The PDK used here is ASAP7 with modified .lib files: the timing, capacitance and power values were changed, while the .lef, .gds and wire RC files are unchanged. All results below are for the modified .lib, and differ from what the original PDK gives.

<file path="config.mk">
export PLATFORM = asap7
export DESIGN_NAME = reward_timer
export DESIGN_NICKNAME = d
export VERILOG_FILES = /design/src/rtl/reward_timer_pkg.sv /design/src/rtl/reward_timer_sec_tick_gen.sv /design/src/rtl/reward_timer.sv
export SDC_FILE = /design/constraint.sdc
export NUM_CORES = 1
export LEC_CHECK = 0
export ABC_AREA = 1
export BUFFER_PORTS_ARGS = -buffer_cell BUFx2_ASAP7_75t_R
export CAP_MARGIN = 20
export CORE_MARGIN = 1
export CORE_UTILIZATION = 35
export CORNER = WC
export DETAILED_ROUTE_END_ITERATION = 10
export SLEW_MARGIN = 10
export SYNTH_ARGS = -nofsm -noshare
export SYNTH_HDL_FRONTEND = slang
export SYNTH_SLANG_ARGS = --single-unit
export WC_NLDM_LIB_FILES = /design/modified/asap7sc7p5t_AO_RVT_SS_nldm_211120.lib /design/modified/asap7sc7p5t_INVBUF_RVT_SS_nldm_220122.lib /design/modified/asap7sc7p5t_OA_RVT_SS_nldm_211120.lib /design/modified/asap7sc7p5t_SIMPLE_RVT_SS_nldm_211120.lib /design/modified/asap7sc7p5t_SEQ_RVT_SS_nldm_220123.lib
</file>
<file path="constraint.sdc">
# times in ps, capacitances in fF
create_clock -name clk -period 1450 [get_ports clk]
set_input_delay 0 -clock clk [delete_from_list [all_inputs] [get_ports clk]]
set_output_delay 0 -clock clk [all_outputs]
set_load 3 [all_outputs]
</file>
<file path="src/rtl/reward_timer_pkg.sv">
// reward_timer_pkg
// Shared definitions for the reward timer and the item-information renderer:
// item-type encodings, the default reward lifetime, the timer FSM state
// encoding and the display colours used for each reward.
package reward_timer_pkg;

    typedef enum logic [1:0] {
        ITEM_INVINCIBLE = 2'd0,
        ITEM_FROZEN     = 2'd1,
        ITEM_FASTER     = 2'd2,
        ITEM_LASER      = 2'd3
    } item_e;

    localparam int DURATION_DEFAULT = 30;
    localparam int ITEM_CNT_W       = 10;

    typedef enum logic {
        ST_IDLE   = 1'b0,
        ST_ACTIVE = 1'b1
    } state_e;

    // 12-bit RGB colours shared with the item-information renderer
    localparam logic [11:0] COLOR_INVINCIBLE = 12'hFF0;
    localparam logic [11:0] COLOR_FROZEN     = 12'h0FF;
    localparam logic [11:0] COLOR_FASTER     = 12'h0F0;
    localparam logic [11:0] COLOR_LASER      = 12'hF00;
    localparam logic [11:0] COLOR_BAR_BG     = 12'h333;

    // Flag vector order: [0]=invincible [1]=frozen [2]=faster [3]=laser
    function automatic logic [3:0] item_onehot(input item_e t);
        return 4'b0001 << t;
    endfunction

endpackage

</file>
<file path="src/rtl/reward_timer_sec_tick_gen.sv">
// sec_tick_gen
// One-second prescaler. Counts 0..TICK_DIV-1 and flags tick in the cycle
// whose edge wraps the count back to 0.
// Ports:
//   clk   - system clock (rising edge)
//   rst_n - asynchronous active-low reset
//   clear - force the count to 0 on the next edge (wins over hold)
//   hold  - freeze the count; no tick while held
//   tick  - high in the wrap cycle
module sec_tick_gen #(
    parameter int TICK_DIV = 100_000_000
) (
    input  logic clk,
    input  logic rst_n,
    input  logic clear,
    input  logic hold,
    output logic tick
);

    localparam int CNT_W = (TICK_DIV > 1) ? $clog2(TICK_DIV) : 1;
    localparam logic [CNT_W-1:0] LAST = CNT_W'(TICK_DIV - 1);

    logic [CNT_W-1:0] cnt_q, cnt_d;
    logic             wrap;

    assign wrap = (cnt_q == LAST);
    assign tick = !clear && !hold && wrap;

    always_comb begin
        cnt_d = cnt_q;
        if (clear) begin
            cnt_d = '0;
        end else if (!hold) begin
            cnt_d = wrap ? '0 : cnt_q + CNT_W'(1);
        end
    end

    always_ff @(posedge clk or negedge rst_n) begin
        if (!rst_n) begin
            cnt_q <= '0;
        end else begin
            cnt_q <= cnt_d;
        end
    end

endmodule

</file>
<file path="src/rtl/reward_timer.sv">
// reward_timer
// Tracks the active power-up reward: which item is held, how many seconds
// have elapsed, and a one-cycle pulse when the reward times out.
// Ports:
//   clk, rst_n                 - clock, asynchronous active-low reset
//   enable_reward              - feature enable; low forces idle
//   pause                      - freeze timer, flags and item_cnt
//   pickup_valid, pickup_type  - one-cycle pickup pulse and item type
//   item_cnt                   - seconds elapsed in current reward
//   item_invincible/frozen/faster/laser - registered one-hot reward flags
//   item_expire                - one-cycle timeout pulse
module reward_timer
    import reward_timer_pkg::*;
#(
    parameter int TICK_DIV = 100_000_000,
    parameter int DURATION = DURATION_DEFAULT
) (
    input  logic                  clk,
    input  logic                  rst_n,
    input  logic                  enable_reward,
    input  logic                  pause,
    input  logic                  pickup_valid,
    input  logic [1:0]            pickup_type,
    output logic [ITEM_CNT_W-1:0] item_cnt,
    output logic                  item_invincible,
    output logic                  item_frozen,
    output logic                  item_faster,
    output logic                  item_laser,
    output logic                  item_expire
);

    localparam logic [ITEM_CNT_W-1:0] CNT_LAST = ITEM_CNT_W'(DURATION - 1);

    state_e                state_q, state_d;
    logic [3:0]            flags_q, flags_d;
    logic [ITEM_CNT_W-1:0] cnt_q, cnt_d;
    logic                  expire_q, expire_d;

    logic accept;
    logic presc_clear;
    logic sec_tick;

    assign accept = enable_reward && pickup_valid;

    // Prescaler sits at 0 whenever idle, disabled, or restarting on a pickup
    assign presc_clear = !enable_reward || accept || (state_q == ST_IDLE);

    sec_tick_gen #(
        .TICK_DIV (TICK_DIV)
    ) u_sec_tick_gen (
        .clk   (clk),
        .rst_n (rst_n),
        .clear (presc_clear),
        .hold  (pause),
        .tick  (sec_tick)
    );

    // Priority: disable > pickup > tick
    always_comb begin
        state_d  = state_q;
        flags_d  = flags_q;
        cnt_d    = cnt_q;
        expire_d = 1'b0;
        if (!enable_reward) begin
            state_d = ST_IDLE;
            flags_d = '0;
            cnt_d   = '0;
        end else if (accept) begin
            state_d = ST_ACTIVE;
            flags_d = item_onehot(item_e'(pickup_type));
            cnt_d   = '0;
        end else if (state_q == ST_ACTIVE && sec_tick) begin
            if (cnt_q == CNT_LAST) begin
                state_d  = ST_IDLE;
                flags_d  = '0;
                cnt_d    = '0;
                expire_d = 1'b1;
            end else begin
                cnt_d = cnt_q + ITEM_CNT_W'(1);
            end
        end
    end

    always_ff @(posedge clk or negedge rst_n) begin
        if (!rst_n) begin
            state_q  <= ST_IDLE;
            flags_q  <= '0;
            cnt_q    <= '0;
            expire_q <= 1'b0;
        end else begin
            state_q  <= state_d;
            flags_q  <= flags_d;
            cnt_q    <= cnt_d;
            expire_q <= expire_d;
        end
    end

    assign item_cnt        = cnt_q;
    assign item_invincible = flags_q[0];
    assign item_frozen     = flags_q[1];
    assign item_faster     = flags_q[2];
    assign item_laser      = flags_q[3];
    assign item_expire     = expire_q;

endmodule

</file>
<file path="asap7_excerpts/config.mk">
# From asap7/config.mk (excerpt)
# The design's config.mk overrides what is set with ?=.
export DONT_USE_CELLS          = *x1p*_ASAP7* *xp*_ASAP7*
export DONT_USE_CELLS          += SDF* ICG*
export IO_PLACER_H             ?= M4
export IO_PLACER_V             ?= M5
export PLACE_DENSITY ?= 0.60
export MIN_ROUTING_LAYER       ?= M2
export MIN_CLK_ROUTING_LAYER   ?= M4
export MAX_ROUTING_LAYER       ?= M7
</file>
<file path="asap7_excerpts/tech.lef">
# From asap7/lef/asap7_tech_1x_201209.lef (excerpt)
LAYER M1
  TYPE ROUTING ;
  DIRECTION VERTICAL ;
  PITCH 0.036 ;
  WIDTH 0.018 ;
END M1
LAYER M2
  TYPE ROUTING ;
  DIRECTION HORIZONTAL ;
  WIDTH 0.018 ;
  PITCH 0.045 0.036 ;
END M2
LAYER M3
  TYPE ROUTING ;
  DIRECTION VERTICAL ;
  PITCH 0.036 ;
  WIDTH 0.018 ;
END M3
LAYER M4
  TYPE ROUTING ;
  DIRECTION HORIZONTAL ;
  PITCH 0.048 ;
  WIDTH 0.024 ;
END M4
LAYER M5
  TYPE ROUTING ;
  DIRECTION VERTICAL ;
  PITCH 0.048 ;
  WIDTH 0.024 ;
END M5
LAYER M6
  TYPE ROUTING ;
  DIRECTION HORIZONTAL ;
  PITCH 0.064 ;
  WIDTH 0.032 ;
END M6
LAYER M7
  TYPE ROUTING ;
  DIRECTION VERTICAL ;
  PITCH 0.064 ;
  WIDTH 0.032 ;
  TYPE ROUTING ;
  DIRECTION VERTICAL ;
END M7
# From asap7/lef/asap7sc7p5t_28_R_1x_220121a.lef (excerpt)
SITE asap7sc7p5t
  CLASS CORE ;
  SIZE 0.054 BY 0.270 ;
END asap7sc7p5t
</file>
<file path="asap7_excerpts/setRC.tcl">
# From asap7/setRC.tcl (excerpt)
# kohm/um and fF/um, for estimates until the routed wires are extracted.
set_layer_rc -layer M2 -resistance 4.62311E-02 -capacitance 1.84542E-01
set_layer_rc -layer M3 -resistance 3.63251E-02 -capacitance 1.53955E-01
set_layer_rc -layer M4 -resistance 2.03083E-02 -capacitance 1.89434E-01
set_layer_rc -layer M5 -resistance 1.93005E-02 -capacitance 1.71593E-01
set_layer_rc -layer M6 -resistance 1.18619E-02 -capacitance 1.76146E-01
set_layer_rc -layer M7 -resistance 1.25311E-02 -capacitance 1.47030E-01
set_wire_rc -signal -resistance 3.23151E-02 -capacitance 1.73323E-01
set_wire_rc -clock -resistance 5.13971E-02 -capacitance 1.44549E-01
</file>
<file path="asap7_excerpts/modified/cells.lib">
/* Modified .lib (not the original ASAP7 values) */
/* An excerpt, not the whole library; the values are the modified ones that the flow read. It holds,
   for a selection of cell families, the type with the most total area after synthesis (run 1). It
   also covers part of the worst setup path after layout (run 1). Some of that path's arcs have
   their delay table, with only the index points near the path's slews and loads. The other tables
   are samples, cut to their first index points. Units and nominal conditions, the same in each
   file, are given once. Everything else is left out. */
/* /design/modified/asap7sc7p5t_AO_RVT_SS_nldm_211120.lib (modified) */
library (asap7sc7p5t_AO_RVT_SS_nldm_211120) {
  delay_model : table_lookup;
  capacitive_load_unit (1,ff);
  leakage_power_unit : "1pW";
  time_unit : "1ps";
  voltage_unit : "1V";
  input_threshold_pct_fall : 50;
  input_threshold_pct_rise : 50;
  nom_voltage : 0.63;
  output_threshold_pct_fall : 50;
  output_threshold_pct_rise : 50;
  slew_lower_threshold_pct_fall : 10;
  slew_lower_threshold_pct_rise : 10;
  slew_upper_threshold_pct_fall : 90;
  slew_upper_threshold_pct_rise : 90;
  lu_table_template (delay_template_7x7_x1) {
    variable_1 : input_net_transition;
    variable_2 : total_output_net_capacitance;
  }
  cell (AOI21x1_ASAP7_75t_R) {
    area : 0.11664;
    leakage_power () {
      value : 976.736;
    }
    pin (Y) {
      direction : output;
      function : "(!A1 * !B) + (!A2 * !B)";
      timing () {
        related_pin : "A2";
        timing_sense : negative_unate;
        timing_type : combinational;
        cell_rise (delay_template_7x7_x1) {
          index_1 ("40, 80, 160");
          index_2 ("0.36, 0.72, 1.44");
          values ( \
            "26.7481, 30.6084, 37.7842", \
            "33.074, 37.8986, 46.8449", \
            "40.9383, 47.4771, 58.5861" \
          );
        }
      }
    }
    pin (A1) {
      direction : input;
      capacitance : 0.761793;
    }
    pin (A2) {
      direction : input;
      capacitance : 0.65516;
    }
    pin (B) {
      direction : input;
      capacitance : 0.789099;
    }
  }
}
/* /design/modified/asap7sc7p5t_INVBUF_RVT_SS_nldm_220122.lib (modified) */
library (asap7sc7p5t_INVBUF_RVT_SS_nldm_211120) {
  lu_table_template (delay_template_7x7_x1) {
    variable_1 : input_net_transition;
    variable_2 : total_output_net_capacitance;
  }
  cell (BUFx2_ASAP7_75t_R) {
    area : 0.0729;
    leakage_power () {
      value : 810.937;
    }
    pin (Y) {
      direction : output;
      function : "A";
      timing () {
        related_pin : "A";
        timing_sense : positive_unate;
        timing_type : combinational;
        cell_rise (delay_template_7x7_x1) {
          index_1 ("40, 80");
          index_2 ("1.44, 2.88, 5.76");
          values ( \
            "60.1913, 68.8733, 84.746", \
            "76.9053, 85.8319, 101.913" \
          );
        }
      }
    }
    pin (A) {
      direction : input;
      capacitance : 0.42546;
    }
  }
  cell (INVx1_ASAP7_75t_R) {
    area : 0.04374;
    leakage_power () {
      value : 297.006;
    }
    pin (Y) {
      direction : output;
      function : "!A";
      timing () {
        related_pin : "A";
        timing_sense : negative_unate;
        timing_type : combinational;
        cell_rise (delay_template_7x7_x1) {
          index_1 ("5, 10");
          index_2 ("0.72, 1.44");
          values ( \
            "16.5932, 24.4209", \
            "19.5482, 27.4299" \
          );
        }
      }
    }
    pin (A) {
      direction : input;
      capacitance : 0.387773;
    }
  }
}
/* /design/modified/asap7sc7p5t_OA_RVT_SS_nldm_211120.lib (modified) */
library (asap7sc7p5t_OA_RVT_SS_nldm_211120) {
  lu_table_template (delay_template_7x7_x1) {
    variable_1 : input_net_transition;
    variable_2 : total_output_net_capacitance;
  }
  cell (OAI21x1_ASAP7_75t_R) {
    area : 0.11664;
    leakage_power () {
      value : 1412.82;
    }
    pin (Y) {
      direction : output;
      function : "(!A1 * !A2) + (!B)";
      timing () {
        related_pin : "A2";
        timing_sense : negative_unate;
        timing_type : combinational;
        cell_rise (delay_template_7x7_x1) {
          index_1 ("80, 160, 320");
          index_2 ("0.72, 1.44");
          values ( \
            "35.0843, 43.2338", \
            "44.2757, 54.4207", \
            "56.4044, 69.7656" \
          );
        }
      }
    }
    pin (A1) {
      direction : input;
      capacitance : 0.976828;
    }
    pin (A2) {
      direction : input;
      capacitance : 0.830649;
    }
    pin (B) {
      direction : input;
      capacitance : 1.10918;
    }
  }
}
/* /design/modified/asap7sc7p5t_SIMPLE_RVT_SS_nldm_211120.lib (modified) */
library (asap7sc7p5t_SIMPLE_RVT_SS_nldm_211120) {
  lu_table_template (delay_template_7x7_x1) {
    variable_1 : input_net_transition;
    variable_2 : total_output_net_capacitance;
  }
  power_lut_template (power_template_7x7_x1) {
    variable_1 : input_transition_time;
    variable_2 : total_output_net_capacitance;
  }
  cell (AND3x1_ASAP7_75t_R) {
    area : 0.08748;
    leakage_power () {
      value : 1145.93;
    }
    pin (Y) {
      direction : output;
      function : "(A * B * C)";
      timing () {
        related_pin : "A";
        timing_sense : positive_unate;
        timing_type : combinational;
        cell_rise (delay_template_7x7_x1) {
          index_1 ("5, 10, 20");
          index_2 ("0.72, 1.44, 2.88");
          values ( \
            "52.1044, 61.583, 78.0269", \
            "54.0712, 63.4939, 79.9848", \
            "58.5795, 68.0299, 84.5092" \
          );
        }
      }
    }
    pin (A) {
      direction : input;
      capacitance : 0.406014;
    }
    pin (B) {
      direction : input;
      capacitance : 0.378238;
    }
    pin (C) {
      direction : input;
      capacitance : 0.377654;
    }
  }
  cell (NAND2x1_ASAP7_75t_R) {
    area : 0.08748;
    leakage_power () {
      value : 826.119;
    }
    pin (Y) {
      direction : output;
      function : "(!A) + (!B)";
      internal_power () {
        related_pin : "B";
        rise_power (power_template_7x7_x1) {
          index_1 ("5, 10");
          index_2 ("0.72, 1.44");
          values ( \
            "0.210574, 0.217161", \
            "0.201926, 0.210173" \
          );
        }
      }
    }
    pin (A) {
      direction : input;
      capacitance : 0.776915;
    }
    pin (B) {
      direction : input;
      capacitance : 0.776533;
    }
  }
  cell (NAND2x2_ASAP7_75t_R) {
    area : 0.1458;
    pin (Y) {
      direction : output;
      function : "(!A) + (!B)";
      timing () {
        related_pin : "A";
        timing_sense : negative_unate;
        timing_type : combinational;
        cell_rise (delay_template_7x7_x1) {
          index_1 ("40, 80, 160");
          index_2 ("1.44, 2.88, 5.76");
          values ( \
            "40.6352, 48.9684, 63.4748", \
            "54.5953, 66.069, 84.7566", \
            "74.2654, 89.8944, 115.297" \
          );
        }
      }
    }
    pin (A) {
      direction : input;
      capacitance : 1.50462;
    }
    pin (B) {
      direction : input;
      capacitance : 1.6052;
    }
  }
  cell (NOR2x1_ASAP7_75t_R) {
    area : 0.08748;
    leakage_power () {
      value : 1095.55;
    }
    pin (Y) {
      direction : output;
      function : "(!A * !B)";
      internal_power () {
        related_pin : "B";
        rise_power (power_template_7x7_x1) {
          index_1 ("5, 10");
          index_2 ("0.72, 1.44");
          values ( \
            "0.331267, 0.336088", \
            "0.322385, 0.328168" \
          );
        }
      }
    }
    pin (A) {
      direction : input;
      capacitance : 0.959009;
    }
    pin (B) {
      direction : input;
      capacitance : 0.974767;
    }
  }
  cell (NOR2x2_ASAP7_75t_R) {
    area : 0.1458;
    pin (Y) {
      direction : output;
      function : "(!A * !B)";
      timing () {
        related_pin : "B";
        timing_sense : negative_unate;
        timing_type : combinational;
        cell_fall (delay_template_7x7_x1) {
          index_1 ("20, 40, 80");
          index_2 ("1.44, 2.88, 5.76");
          values ( \
            "18.1086, 22.5322, 30.8051", \
            "24.0862, 30.149, 39.5551", \
            "32.5568, 41.0208, 54.0132" \
          );
        }
      }
    }
    pin (A) {
      direction : input;
      capacitance : 1.84633;
    }
    pin (B) {
      direction : input;
      capacitance : 1.96576;
    }
  }
  cell (OR3x1_ASAP7_75t_R) {
    area : 0.08748;
    leakage_power () {
      value : 504.731;
    }
    pin (Y) {
      direction : output;
      function : "(A) + (B) + (C)";
      timing () {
        related_pin : "A";
        timing_sense : positive_unate;
        timing_type : combinational;
        cell_rise (delay_template_7x7_x1) {
          index_1 ("5, 10");
          index_2 ("0.72, 1.44");
          values ( \
            "37.5391, 47.049", \
            "40.9422, 50.499" \
          );
        }
      }
    }
    pin (A) {
      direction : input;
      capacitance : 0.36795;
    }
    pin (B) {
      direction : input;
      capacitance : 0.342305;
    }
    pin (C) {
      direction : input;
      capacitance : 0.342654;
    }
  }
  cell (TIEHIx1_ASAP7_75t_R) {
    area : 0.04374;
    leakage_power () {
      value : 0.496549;
    }
    pin (H) {
      direction : output;
      function : "1";
    }
  }
  cell (XOR2x2_ASAP7_75t_R) {
    area : 0.16038;
    leakage_power () {
      value : 2369.9;
    }
    pin (Y) {
      direction : output;
      function : "(A * !B) + (!A * B)";
      timing () {
        related_pin : "A";
        timing_sense : positive_unate;
        timing_type : combinational;
        when : "!B";
        cell_rise (delay_template_7x7_x1) {
          index_1 ("5, 10, 20");
          index_2 ("1.44, 2.88, 5.76");
          values ( \
            "64.4692, 76.3854, 96.9168", \
            "67.3119, 79.2026, 99.7195", \
            "72.2089, 84.0992, 104.583" \
          );
        }
      }
    }
    pin (A) {
      direction : input;
      capacitance : 0.711694;
    }
    pin (B) {
      direction : input;
      capacitance : 0.756971;
    }
  }
}
/* /design/modified/asap7sc7p5t_SEQ_RVT_SS_nldm_220123.lib (modified) */
library (asap7sc7p5t_SEQ_RVT_SS_nldm_220123) {
  lu_table_template (delay_template_7x7) {
    variable_1 : input_net_transition;
    variable_2 : total_output_net_capacitance;
  }
  power_lut_template (passive_power_template_7x1) {
    variable_1 : input_transition_time;
  }
  cell (DFFASRHQNx1_ASAP7_75t_R) {
    area : 0.37908;
    leakage_power () {
      value : 1842.02;
    }
    pin (QN) {
      direction : output;
      function : "IQN";
      timing () {
        related_pin : "CLK";
        timing_sense : non_unate;
        timing_type : rising_edge;
        cell_rise (delay_template_7x7) {
          index_1 ("40, 80, 160");
          index_2 ("2.88, 5.76, 11.52");
          values ( \
            "178.524, 214.909, 278.241", \
            "196.294, 232.679, 295.995", \
            "221.414, 257.775, 321.09" \
          );
        }
      }
    }
    pin (CLK) {
      direction : input;
      capacitance : 0.347186;
      internal_power () {
        when : "(!D * !RESETN * !SETN * !QN)";
        rise_power (passive_power_template_7x1) {
          index_1 ("5, 10");
          values ( \
            "0.312034, 0.309723" \
          );
        }
      }
    }
    pin (D) {
      direction : input;
      capacitance : 0.422249;
    }
    pin (RESETN) {
      direction : input;
      capacitance : 0.56322;
    }
    pin (SETN) {
      direction : input;
      capacitance : 0.821128;
    }
    ff (IQN,IQNN) {
      clear : "!SETN";
      clocked_on : "CLK";
      next_state : "!D";
      preset : "!RESETN";
    }
  }
}
</file>
The following results are with the modified .lib, not the original.
# Word level (Yosys, flattened, before mapping)
# Cells that the tools add are included.
totals:
  in_bits: 7
  out_inout_bits: 15
  mem_bits_ro: 0
  latchBits: 0
  mem_count: 0
  wordCells: 43
  register_bits: 43
  ramBits: 0
classes:
  mux: 19
  div: 0
  add_sub_neg: 2
  order_cmp: 0
  eq_ne: 5
  multipliers: 0
  n_reduce_logical: 10
  bitwise_logic: 1
  shift: 1
ops:
  columns: ["cell", "count"]
  rows:
  - ["$mux 27", 3]
  - ["$mux 10", 4]
  - ["$add 27x1->27 const B", 1]
  - ["$eq 27x27->1 const B", 1]
  - ["$mux 4", 4]
  - ["$add 10x1->10 const B", 1]
  - ["$eq 10x5->1 const B", 1]
  - ["$mux 1", 8]
  - ["$ne 3x1->1 const B", 2]
  - ["$logic_and 1x1->1", 4]
  - ["$shl 1x2->4 const A", 1]
  - ["$logic_not 1->1", 3]
  - ["$logic_or 1x1->1", 2]
  - ["$ne 2x1->1 const B", 1]
  - ["$reduce_and 2->1", 1]
  - ["$not 1->1", 1]

# Longest topological paths before layout
# Gate-level depths: netlist (run 1).
depth:
  word_depth: 10
  depth_mapped: 10
  mapped_depth_nobuf: 10

# Hierarchy
# Synthesis (run 1) repeated with hierarchy kept, for this count alone.
unflattened:
  cells_unflattened: 365
  area_unflattened_um2: 46.175
by_module_without_submodules:
  columns: ["mod", "n_inst", "area_each_um2", "cells_each", "seq_area_each_um2"]
  rows:
  - ["sec_tick_gen", 1, 31.274, 251, 10.235]
  - ["reward_timer", 1, 14.901, 114, 6.065]

# Worst setup path before layout (run 1)
# No wires, ideal clock.
synth_path:
  path_kind: "reg2reg"
  start: "register u_sec_tick_gen.cnt_q[0]"
  end: "register cnt_q[7] (netlist: item_cnt[7])"
  required_ps: 1381.0
  setup_slack_ps: 756.0
  t_arrival_ps: 624.9
  n_path_buf: 1
  stages_incl_launch_ff: 10
  setup_ps: 69.0
  synth_period_minus_slack_ps: 694.0
  path_cell_list: "DFFASRHQNx1 -> NOR2x2 -> NAND2x2 -> NOR2x2 -> NAND2x2 -> NOR2x2 -> AOI21x1 -> BUFx12f -> NAND2x2 -> OAI21x1"
synth_via:
  elab_chain_cells: 4
synth_lines:
  columns: ["item", "line", "source"]
  rows:
  - ["start, declared", "reward_timer_sec_tick_gen.sv:23", "logic [CNT_W-1:0] cnt_q, cnt_d;"]
  - ["start signal, assigned", "reward_timer_sec_tick_gen.sv:42", "cnt_q <= cnt_d;"]
  - ["$eq 27x27->1", "reward_timer_sec_tick_gen.sv:26", "assign wrap = (cnt_q == LAST);"]
  - ["$logic_and 1x1->1", "reward_timer_sec_tick_gen.sv:27", "assign tick = !clear && !hold && wrap;"]
  - ["$logic_and 1x1->1", "reward_timer.sv:72", "end else if (state_q == ST_ACTIVE && sec_tick) begin"]
  - ["$ne 3x1->1 (no line)", null, null]
  - ["end signal, assigned", "reward_timer.sv:93", "cnt_q <= cnt_d;"]
  - ["end, declared", "reward_timer.sv:36", "logic [ITEM_CNT_W-1:0] cnt_q, cnt_d;"]
# No other way between the ends.
# A chain may end at the register's enable or synchronous reset.

# Worst setup path in the final report (run 1)
layout_path:
  start: "register u_sec_tick_gen.cnt_q[0]"
  end: "register flags_q[1]"
layout_via:
  elab_chain_cells: 5
layout_lines:
  columns: ["item", "line", "source"]
  rows:
  - ["$eq 27x27->1", "reward_timer_sec_tick_gen.sv:26", null]
  - ["$logic_and 1x1->1", "reward_timer_sec_tick_gen.sv:27", null]
  - ["$logic_and 1x1->1", "reward_timer.sv:72", null]
  - ["$ne 3x1->1 (no line)", null, null]
  - ["$reduce_and 2->1 (no line)", null, null]
  - ["end signal, assigned", "reward_timer.sv:92", "flags_q <= flags_d;"]
  - ["end, declared", "reward_timer.sv:35", "logic [3:0] flags_q, flags_d;"]
# No other way between the ends.

# The excerpt's cells in the synthesized netlist (run 1)
synth_cell_usage:
  columns: ["cell_type", "count", "area_um2"]
  rows:
  - ["DFFASRHQNx1", 43, 16.300]
  - ["NOR2x1", 71, 6.211]
  - ["NAND2x1", 49, 4.287]
  - ["OAI21x1", 24, 2.799]
  - ["INVx1", 42, 1.837]
  - ["NAND2x2", 11, 1.604]
  - ["AOI21x1", 13, 1.516]
  - ["XOR2x2", 8, 1.283]
  - ["AND3x1", 14, 1.225]
  - ["BUFx2", 10, 0.729]
  - ["OR3x1", 7, 0.612]
  - ["NOR2x2", 3, 0.437]
  - ["TIEHIx1", 1, 0.044]
  - ["other types (14)", 63, 6.896]
  - ["all cells", 359, 45.781]

# Cell delays on the worst setup path of the routed design (run 1)
# Extracted parasitics: loads include the wires, and delays are computed at the effective capacitance, not at the whole load.
layout_launch:
  path_kind: "reg2reg"
  launch_clock_arrival_ps: 140.0
layout_arcs:
  columns: ["cell_type", "pins", "edge_in_out", "input_wire_delay_ps", "input_slew_ps", "fanout", "output_load_fF", "arc_delay_ps"]
  rows:
  - ["DFFASRHQNx1", "CLK -> QN", "rise -> rise", 0.0, 58.6, 5, 4.39, 205.7]
  - ["NOR2x2", "A -> Y", "rise -> fall", 0.4, 139.0, 3, 3.02, 58.3]
  - ["NAND2x2", "A -> Y", "fall -> rise", 0.4, 58.1, 4, 5.41, 70.8]
  - ["NOR2x2", "A -> Y", "rise -> fall", 0.8, 86.5, 4, 4.18, 51.7]
  - ["NAND2x2", "A -> Y", "fall -> rise", 0.5, 52.9, 2, 3.32, 56.9]
  - ["NOR2x2", "B -> Y", "rise -> fall", 0.2, 63.6, 3, 3.08, 37.2]
  - ["AOI21x1", "A2 -> Y", "fall -> rise", 0.2, 44.5, 1, 0.54, 29.5]
  - ["BUFx3", "A -> Y", "rise -> rise", 0.0, 33.5, 14, 19.52, 116.6]
  - ["NOR2x1", "B -> Y", "rise -> fall", 1.2, 169.3, 5, 4.70, 93.5]
  - ["OAI21x1", "A2 -> Y", "fall -> rise", 0.4, 105.6, 1, 0.46, 34.8]
  - ["BUFx2", "A -> Y", "rise -> rise", 0.0, 43.7, 1, 0.50, 56.0]
layout_capture:
  t_arrival_ps: 955.3
  required_ps: 1561.7
  setup_slack_ps: 606.4

The following results are with the modified .lib, not the original.
==> summary.txt, run 1 <==
Run status
  – Run status: complete, no violations

Critical path
  – CP endpoint: flags_q[1]
  – Setup crit start kind: flop
  – Buffers & Inverters on Critical Path: 2
  – Worst Reg2Reg Path Length in Cells: 10
  – Instance count on the critical path: 10
  – Cell repeated most along the worst path: NOR2x2_ASAP7_75t_R
  – Crit-path max FO: 14
  – Type of the setup path with the least slack: flop to flop
  – Critical-path cell with the highest stage delay: DFFASRHQNx1_ASAP7_75t_R
  – Largest incremental delay on the critical path: 206 ps
  – Worst Setup End Kind: flop
  – Kind of cell adding the most delay to the critical path: simple AND/OR/NAND/NOR gates
  – Launching element of the worst setup path: u_sec_tick_gen.cnt_q[0]
  – R2r setup slk: 606 ps
  – Startpoint of the worst register-to-register path: u_sec_tick_gen.cnt_q[0]
  – Worst reg2reg endpoint: flags_q[1]
  – Cells along the critical path: NOR2x2 -> NAND2x2 -> NOR2x2 -> NAND2x2 -> NOR2x2 -> AOI21x1 -> BUFx3 -> NOR2x1 -> OAI21x1 -> BUFx2
  – Arrival time at the worst endpoint: 955 ps
  – Worst EP required: 1562 ps

Placement
  – Final weighted congestion in routability-driven placement: 0.5778
  – Inst Count DP: 493
  – HPWL after DPL: 637.8 microns
  – Area after DPL: 50.36 sq um
  – Worst slack after detailed placement: 651.3 ps
  – PortBufs: 21

Synth
  – Netlist area before placement: 45.78 sq um
  – Yosys synthesis warning count: 1
  – Top cell type's share of synthesized area: 0.3561
  – Synth Register Bits: 43
  – Average cell area after synthesis: 0.1275 sq um
  – Biggest area contributors in the synthesized netlist: DFFASRHQNx1_ASAP7_75t_R, NOR2x1_ASAP7_75t_R, NAND2x1_ASAP7_75t_R
  – Number of different library cells in the post-synthesis netlist: 27
  – Gate count after technology mapping: 359
  – Synth area leader: DFFASRHQNx1_ASAP7_75t_R
  – Share of synthesized area occupied by flip-flops and latches: 0.3561

Clocking
  – Root buf cell: BUFx4_ASAP7_75t_R
  – CTS H-tree lvls: 2
  – Post-CTS setup-driven buffer insertion count: 0
  – Cts bufs inserted: 5
  – Number of sinks handled by clock tree synthesis: 43
  – CTS tree: done
  – Cts repair resizes: 0
  – Worst-path clk slew: 59 ps
  – Number of hold buffers added after CTS: 20
  – Latest clock arrival within the worst-skew pair: 141 ps
  – Max Buffers Root-to-Sink: 2

STA
  – Fin crit period: 843.6 ps
  – Total count of max-transition violations in the final report: 0
  – Count of endpoints failing setup in the final report: 0
  – Fmax: 1.185 GHz
  – Sum of negative setup slack: 0 ps
  – Maximum clock skew at final layout: 8.381 ps
  – Period utilisation layout: 0.5818
  – PnR worst setup slack: 606.4 ps
  – Worst Max-Slew Pin Slew: 194.8 ps
  – Worst slew slack as a fraction of its limit: 0.3911
  – Hold violation count in the final report: 0
  – RSZ-0062 raised after global routing: no

Final layout
  – Most frequent cells in the layout: NOR2x1_ASAP7_75t_R, NAND2x1_ASAP7_75t_R, DFFASRHQNx1_ASAP7_75t_R, TIEHIx1_ASAP7_75t_R, INVx1_ASAP7_75t_R
  – Cell area after layout: 52.72 sq um
  – Sequential standard cell area: 16.30 sq um
  – Final instance count without filler cells: 521
  – Most common cell after layout, fill and taps aside: NOR2x1_ASAP7_75t_R
  – Ratio of cells with drive above 1 in the final layout: 0.2380
  – Multi-input combinational cell area: 25.38 sq um
  – Number of diodes: 0
  – Nets@finish: 443
  – Synth-to-layout area growth: 15.16%
  – Filler cells: 663

Min path
  – Kind of path behind the tightest hold check: input port to async pin

Drt
  – Starting DRC count in detailed routing: 18
  – Per-cell via count in the routed design: 5.812
  – Aggregate routed wire length: 835 microns
  – Drt drc: 0
  – Routed Antenna Nets: 0
  – Number of iterations in the first detailed-routing pass: 2
  – DR WL/cell: 1.603 microns
  – Via count: 3028

Global route
  – Largest net degree at the start of global routing: 29
  – Global-route wire length before repair: 1.367 mm
  – Vias in the first global route: 2901
  – GRT Resource Usage Total: 0.05963
  – Remaining Overflow, GRT: 0

Power and ir drop
  – Leakage Power: 0.3140 uW
  – Pwr dens: 984.2 mW/mm^2
  – Worst supply voltage drop on vdd: 0.3570 mV

Die
  – Std-Cell Core Area: 129.2 sq um
  – DIE AREA: 180.5 sq um
  – Effective utilization at floorplan: 0.3543
  – Number of core rows: 42
  – Number of primary I/O pins: 22
  – Width of the die: 13.44 microns
  – Die outline height: 13.44 microns

Job
  – Number of max-capacitance violations reported: 0
==> flip-flops by register name, indices dropped and copies added, names as in the netlist <==
signal / count
flags_q: 4
item_cnt: 10
item_expire: 1
state_q: 1
u_sec_tick_gen.cnt_q: 27
==> through the flow <==
stage	util	total power, uW	hold slack [ps]
final	0.4080	51.89	12.19
after global routing	0.4080	53.75	13.67
after CTS	0.4080	52.39	13.70
after detailed placement	0.3898	29.26	9.654
after global placement	0.3898	29.22	9.668
after floorplan	-	27.82	-46.04
==> synth_stat cells, drive strengths merged <==
cell type / instances
AND4: 4
TIEHI: 1
DFFASRHQN: 43
NOR2: 74
INV: 55
AOI21: 13
AO21: 8
NAND2: 60
OR3: 7
XOR2: 8
OA211: 1
NAND3: 6
OA21: 6
BUF: 15
AND3: 14
OAI21: 24
NOR3: 10
AND2: 10
==> worst min-delay path: cells and delay by family <==
kind	cells	cell delay, ps
buffers and inverters	5	252
==> report_power, final <==
| part | internal, uW | switching, uW | leakage, uW | total (uW) |
|---|---|---|---|---|
| clock network | 13.9 | 8.46 | 0.00660 | 22.4 |
| logic | 2.84 | 3.21 | 0.271 | 6.32 |
| registers | 22.8 | 0.325 | 0.0361 | 23.2 |
==> logic make-up (layout without fill, tap and decap cells) <==
kind of cell	count (synthesis)	in the layout	share of synthesized area
AOI/OAI and AO/OA	52	52	0.1255
buffers and inverters	70	106	0.08854
other	1	43	0.0009554
DFF	43	43	0.3561
and+or+nand+nor	185	185	0.4010
xor gates and xnor gates	8	8	0.02803
==> worst min-delay path by stage <==
stage / to / slack, ps / cells after the start
after floorplan: flags_q[0] / -46 / 0
after global placement: u_sec_tick_gen.cnt_q[16] / 10 / 1
after detailed placement: u_sec_tick_gen.cnt_q[16] / 10 / 1
after CTS: u_sec_tick_gen.cnt_q[16] / 14 / 5
after global routing: u_sec_tick_gen.cnt_q[16] / 14 / 5
final: u_sec_tick_gen.cnt_q[16] / 12 / 5
==> per-layer routing <==
layer  up-vias  track usage  routed length [microns]
M1        1213            -                        -
M2        1703       0.1392                      352
M3          96       0.1217                      417
M4          16      0.01864                       54
M5           0     0.009977                       11
M6           0            0                        0
M7           -            0                        0
==> cell type report <==
type / count / area share
Inverter: 55 / 0.04978
Multi-Input combinational cell: 245 / 0.4815
Tap cell: 84 / 0.04646
Sequential cell: 43 / 0.3092
Tie cell: 43 / 0.03567
Clock inverter: 2 / 0.004148
Timing Repair Buffer: 43 / 0.06029
Clock buffer: 6 / 0.01300
Power figures use the tool's default switching activity.
==> run 2: changes to the inputs <==
clock period = 710 ps   (was 1450 ps; I/O delays follow)
The following results are with the modified .lib, not the original.
==> summary.txt, run 2 (synthesis gave the netlist of run 1 again) <==
Drt
  – Number of iterations in the first detailed-routing pass: 4
  – DR WL/cell: 1.531 microns
  – Per-cell via count in the routed design: 5.772
  – Routed Antenna Nets: 0
  – Drt drc: 0
  – Aggregate routed wire length: 827 microns
  – Starting DRC count in detailed routing: 39
  – Via count: 3117

Clocking
  – Cts repair resizes: 0
  – Root buf cell: BUFx4_ASAP7_75t_R
  – CTS H-tree lvls: 2
  – CTS tree: done
  – Worst-path clk slew: 61 ps
  – Cts bufs inserted: 5
  – Number of sinks handled by clock tree synthesis: 43
  – Max Buffers Root-to-Sink: 2
  – Latest clock arrival within the worst-skew pair: 143 ps

Critical path
  – Kind of cell adding the most delay to the critical path: simple AND/OR/NAND/NOR gates
  – Cells along the critical path: NOR2x2 -> NAND2x2 -> NOR2x2 -> NAND2x2 -> NOR2x2 -> AOI21x1 -> BUFx6f -> NAND2x2 -> OAI21x1
  – Type of the setup path with the least slack: flop to flop
  – Worst Reg2Reg Path Length in Cells: 9
  – Instance count on the critical path: 9
  – Arrival time at the worst endpoint: 765 ps
  – Setup crit start kind: flop
  – Critical-path cell with the highest stage delay: DFFASRHQNx1_ASAP7_75t_R
  – Crit-path max FO: 9
  – Largest incremental delay on the critical path: 197 ps
  – Worst EP required: 802 ps
  – Buffers & Inverters on Critical Path: 1
  – Worst Setup End Kind: flop

STA
  – PnR worst setup slack: 37.68 ps
  – Fin crit period: 672.3 ps
  – Worst Max-Slew Pin Slew: 167.7 ps
  – Sum of negative setup slack: 0 ps
  – Maximum clock skew at final layout: 9.894 ps
  – Total count of max-transition violations in the final report: 0
  – Worst slew slack as a fraction of its limit: 0.4761
  – Count of endpoints failing setup in the final report: 0
  – Fmax: 1.487 GHz
  – Period utilisation layout: 0.9469
  – Hold violation count in the final report: 0
  – RSZ-0062 raised after global routing: no
  – Worst hold slack across all endpoints: 8.257 ps

Placement
  – Inst Count DP: 511
  – PortBufs: 21
  – HPWL after DPL: 657.6 microns
  – Final weighted congestion in routability-driven placement: 0.5515
  – Worst slack after detailed placement: 44.21 ps
  – Area after DPL: 51.99 sq um

Final layout
  – Nets@finish: 462
  – Filler cells: 697
  – Cell area after layout: 54.50 sq um
  – Number of diodes: 0
  – Most common cell after layout, fill and taps aside: NOR2x1_ASAP7_75t_R
  – Flip-flop count of the largest register after layout: 27
  – Largest Register: u_sec_tick_gen.cnt_q
  – Synth-to-layout area growth: 19.05%
  – Ratio of cells with drive above 1 in the final layout: 0.2697
  – Final instance count without filler cells: 540
  – Most frequent cells in the layout: NOR2x1_ASAP7_75t_R, NAND2x1_ASAP7_75t_R, DFFASRHQNx1_ASAP7_75t_R, TIEHIx1_ASAP7_75t_R, INVx1_ASAP7_75t_R

Global route
  – Vias in the first global route: 2925
  – Largest net degree at the start of global routing: 27
  – Global-route wire length before repair: 1.387 mm
  – Remaining Overflow, GRT: 0
  – GRT Resource Usage Total: 0.06045

Power and ir drop
  – Pwr dens: 1951 mW/mm^2
  – Leakage Power: 0.3349 uW
  – Worst supply voltage drop on vdd: 0.8719 mV

Die
  – Effective utilization at floorplan: 0.3543
  – Die outline height: 13.44 microns
  – DIE AREA: 180.5 sq um
  – Number of core rows: 42
  – Width of the die: 13.44 microns
  – Std-Cell Core Area: 129.2 sq um
  – Number of primary I/O pins: 22

Run status
  – Run status: complete, no violations

Job
  – Number of max-capacitance violations reported: 0

Min path
  – Kind of path behind the tightest hold check: input port to async pin
run 2: changes by cell type in the layout (fill, tap and decap cells not counted), sizes merged:
| cell | change |
|---|---|
| BUF | +19 |
run 2: path summary, 6_finish.rpt:
| check | end | slack, ps | start |
|---|---|---|---|
| worst min-delay path | u_sec_tick_gen.cnt_q[17] | 8 | rst_n |
| max in group asynchronous | u_sec_tick_gen.cnt_q[6] | 634 | rst_n |
| worst min register to register | flags_q[2] | 126 | flags_q[2] |
| worst max-delay path | item_cnt[8] | 38 | u_sec_tick_gen.cnt_q[1] |
| worst max register to register | item_cnt[8] | 38 | u_sec_tick_gen.cnt_q[1] |
| min in group clk | u_sec_tick_gen.cnt_q[2] | 17 | pause |
run 2: worst min-delay path, cell delays in order:
cell and delay (ps):
BUFx2_ASAP7_75t_R 31, BUFx2_ASAP7_75t_R 40, BUFx2_ASAP7_75t_R 40, BUFx3_ASAP7_75t_R 41, BUFx3_ASAP7_75t_R 97
run 2: layout make-up:
cell class / instances / area, sq um / area share
clock buffer: 6 / 0.6853 / 0.01257
tap: 84 / 2.449 / 0.04494
tie: 43 / 1.881 / 0.03451
timing repair buffer: 62 / 4.957 / 0.09096
multi-input combinational: 245 / 25.38 / 0.4658
clock inverter: 2 / 0.2187 / 0.004013
sequential: 43 / 16.30 / 0.2991
inverter: 55 / 2.624 / 0.04815
run 2: power breakdown:
group          switching, uW  internal [uW]  leakage (uW)
combinational           6.55           6.48         0.292
clock                   17.4           28.4       0.00660
sequential             0.601           46.7        0.0361
total                   24.5           81.5         0.335
run 2: per-layer routing:
layer	global-route usage	wire length (microns)	vias to the layer above
M6	0	0	0
M3	0.1229	415	123
M5	0.01346	11	0
M2	0.1396	339	1731
M4	0.01797	60	12
M7	0	0	-
M1	-	-	1251
run 2: repair_timing:
item,4_1_cts,5_1_grt
endpoints found under the setup margin,0,1
hold buffers,20,0
setup buffers,0,1
hold endpoints to repair,57,0
run 2: stage by stage:
step                      power (uW)    util
after global routing           109.9  0.4218
after floorplan                56.51       -
after CTS                      107.4  0.4207
after global placement         60.04  0.4024
final                          106.4  0.4218
after detailed placement       60.13  0.4024
==> run 3: changes to the inputs <==
PLACE_DENSITY = 0.58   (was unset)
The following results are with the modified .lib, not the original.
==> summary.txt, run 3 (synthesis gave the netlist of run 1 again) <==
Run status
  – Run status: complete, no violations

Drt
  – Starting DRC count in detailed routing: 46
  – Number of iterations in the first detailed-routing pass: 3
  – Aggregate routed wire length: 871 microns
  – Via count: 3076
  – DR WL/cell: 1.598 microns
  – Per-cell via count in the routed design: 5.644
  – Routed Antenna Nets: 0
  – Drt drc: 0

Final layout
  – Number of diodes: 0
  – Nets@finish: 467
  – Largest Register: u_sec_tick_gen.cnt_q
  – Cell area after layout: 54.88 sq um
  – Most common cell after layout, fill and taps aside: NOR2x1_ASAP7_75t_R
  – Filler cells: 710
  – Ratio of cells with drive above 1 in the final layout: 0.2777
  – Most frequent cells in the layout: NOR2x1_ASAP7_75t_R, NAND2x1_ASAP7_75t_R, DFFASRHQNx1_ASAP7_75t_R, TIEHIx1_ASAP7_75t_R, INVx1_ASAP7_75t_R
  – Sequential standard cell area: 16.30 sq um
  – Layout Utilization: 0.4247
  – Synth-to-layout area growth: 19.87%
  – Flip-flop count of the largest register after layout: 27
  – Multi-input combinational cell area: 25.38 sq um

STA
  – Sum of negative setup slack: 0 ps
  – Worst slew slack as a fraction of its limit: 0.4576
  – Period utilisation layout: 0.9512
  – RSZ-0062 raised after global routing: no
  – Fin crit period: 675.3 ps
  – Maximum clock skew at final layout: 8.411 ps
  – PnR worst setup slack: 34.66 ps
  – Count of endpoints failing setup in the final report: 0
  – Hold violation count in the final report: 0
  – Worst Max-Slew Pin Slew: 173.6 ps
  – Fmax: 1.481 GHz
  – Total count of max-transition violations in the final report: 0

Power and ir drop
  – Pwr dens: 1939 mW/mm^2
  – Total power: 106.4 uW
  – Leakage Power: 0.3397 uW
  – Worst supply voltage drop on vdd: 1.088 mV

Critical path
  – Kind of cell adding the most delay to the critical path: simple AND/OR/NAND/NOR gates
  – Arrival time at the worst endpoint: 768 ps
  – Crit-path max FO: 13
  – Worst Setup End Kind: flop
  – Cells along the critical path: INVx1 -> NOR2x1 -> NAND2x1 -> NOR2x1 -> NAND2x2 -> NOR2x2 -> AOI21x1 -> BUFx6f -> NAND2x1 -> OAI21x1
  – Largest incremental delay on the critical path: 168 ps
  – Critical-path cell with the highest stage delay: DFFASRHQNx1_ASAP7_75t_R
  – Setup crit start kind: flop
  – Buffers & Inverters on Critical Path: 2
  – Type of the setup path with the least slack: flop to flop
  – Worst EP required: 802 ps

Die
  – Std-Cell Core Area: 129.2 sq um
  – Die outline height: 13.44 microns
  – Effective utilization at floorplan: 0.3543
  – Number of primary I/O pins: 22
  – Width of the die: 13.44 microns
  – DIE AREA: 180.5 sq um
  – Number of core rows: 42

Placement
  – Area after DPL: 52.34 sq um
  – HPWL after DPL: 681.8 microns
  – Final weighted congestion in routability-driven placement: 0.5804
  – PortBufs: 21
  – Worst slack after detailed placement: 28.21 ps

Clocking
  – Latest clock arrival within the worst-skew pair: 142 ps
  – CTS H-tree lvls: 2
  – Number of sinks handled by clock tree synthesis: 43
  – Worst-path clk slew: 60 ps
  – CTS tree: done
  – Cts bufs inserted: 5
  – Root buf cell: BUFx4_ASAP7_75t_R
  – Max Buffers Root-to-Sink: 2

Global route
  – GRT Resource Usage Total: 0.06243
  – Largest net degree at the start of global routing: 28
  – Global-route wire length before repair: 1.417 mm
  – Remaining Overflow, GRT: 0
  – Vias in the first global route: 2927

Job
  – Number of max-capacitance violations reported: 0

Min path
  – Kind of path behind the tightest hold check: input port to flop
run 3: cell count changes in the layout (fill, tap and decap cells not counted):
cell                previous run  this run
BUFx3_ASAP7_75t_R             20        26
BUFx6f_ASAP7_75t_R             2         1
run 3: worst min-delay path, delay by kind of cell:
kind                   cells  cell delay, ps
AND/OR/NAND/NOR            2              78
AO/OA/AOI/OAI              1              21
buffers and inverters      3              98
run 3: metal layers:
layer	vias to the layer above	wire (microns)	GRT usage
M5	0	11	0.01114
M3	94	440	0.1284
M1	1261	-	-
M4	12	52	0.01886
M7	-	0	0
M2	1709	366	0.1445
M6	0	0	0
run 3: report_power, final:
| group | internal (uW) | total [uW] | switching [uW] |
|---|---|---|---|
| logic | 6.44 | 13.4 | 6.66 |
| registers | 46.7 | 47.3 | 0.619 |
| clock network | 28.4 | 45.7 | 17.3 |
run 3: path summary, 6_finish.rpt:
kind	from	endpoint	slack [ps]	cells after the start
max	u_sec_tick_gen.cnt_q[8]	item_cnt[2]	35	10
min	pickup_valid	u_sec_tick_gen.cnt_q[2]	5	6
min in group asynchronous	rst_n	u_sec_tick_gen.cnt_q[26]	13	5
max in group asynchronous	rst_n	u_sec_tick_gen.cnt_q[3]	633	5
max reg2reg	u_sec_tick_gen.cnt_q[8]	item_cnt[2]	35	10
min reg2reg	flags_q[3]	flags_q[3]	127	1
run 3: repair_timing:
item	in CTS	in global routing
endpoints found under the hold margin	56	0
hold buffers	20	0
setup buffers	0	2
setup endpoints to repair	0	3
gates resized for setup	0	0
run 3: final cells by class:
cell class                      instances  share of cell area
Clock buffer                            6             0.01249
Clock inverter                          2            0.003985
Inverter                               55             0.04782
Multi-Input combinational cell        245              0.4625
Sequential cell                        43              0.2970
Tap cell                               84             0.04463
Tie cell                               43             0.03427
Timing Repair Buffer                   67             0.09724
run 3: stage by stage:
stage	instances	hold slack, ps
final	545	5.079
after global routing	545	10.97
after CTS	543	8.698
after detailed placement	515	11.55
after global placement	515	12.45
after floorplan	401	-46.04
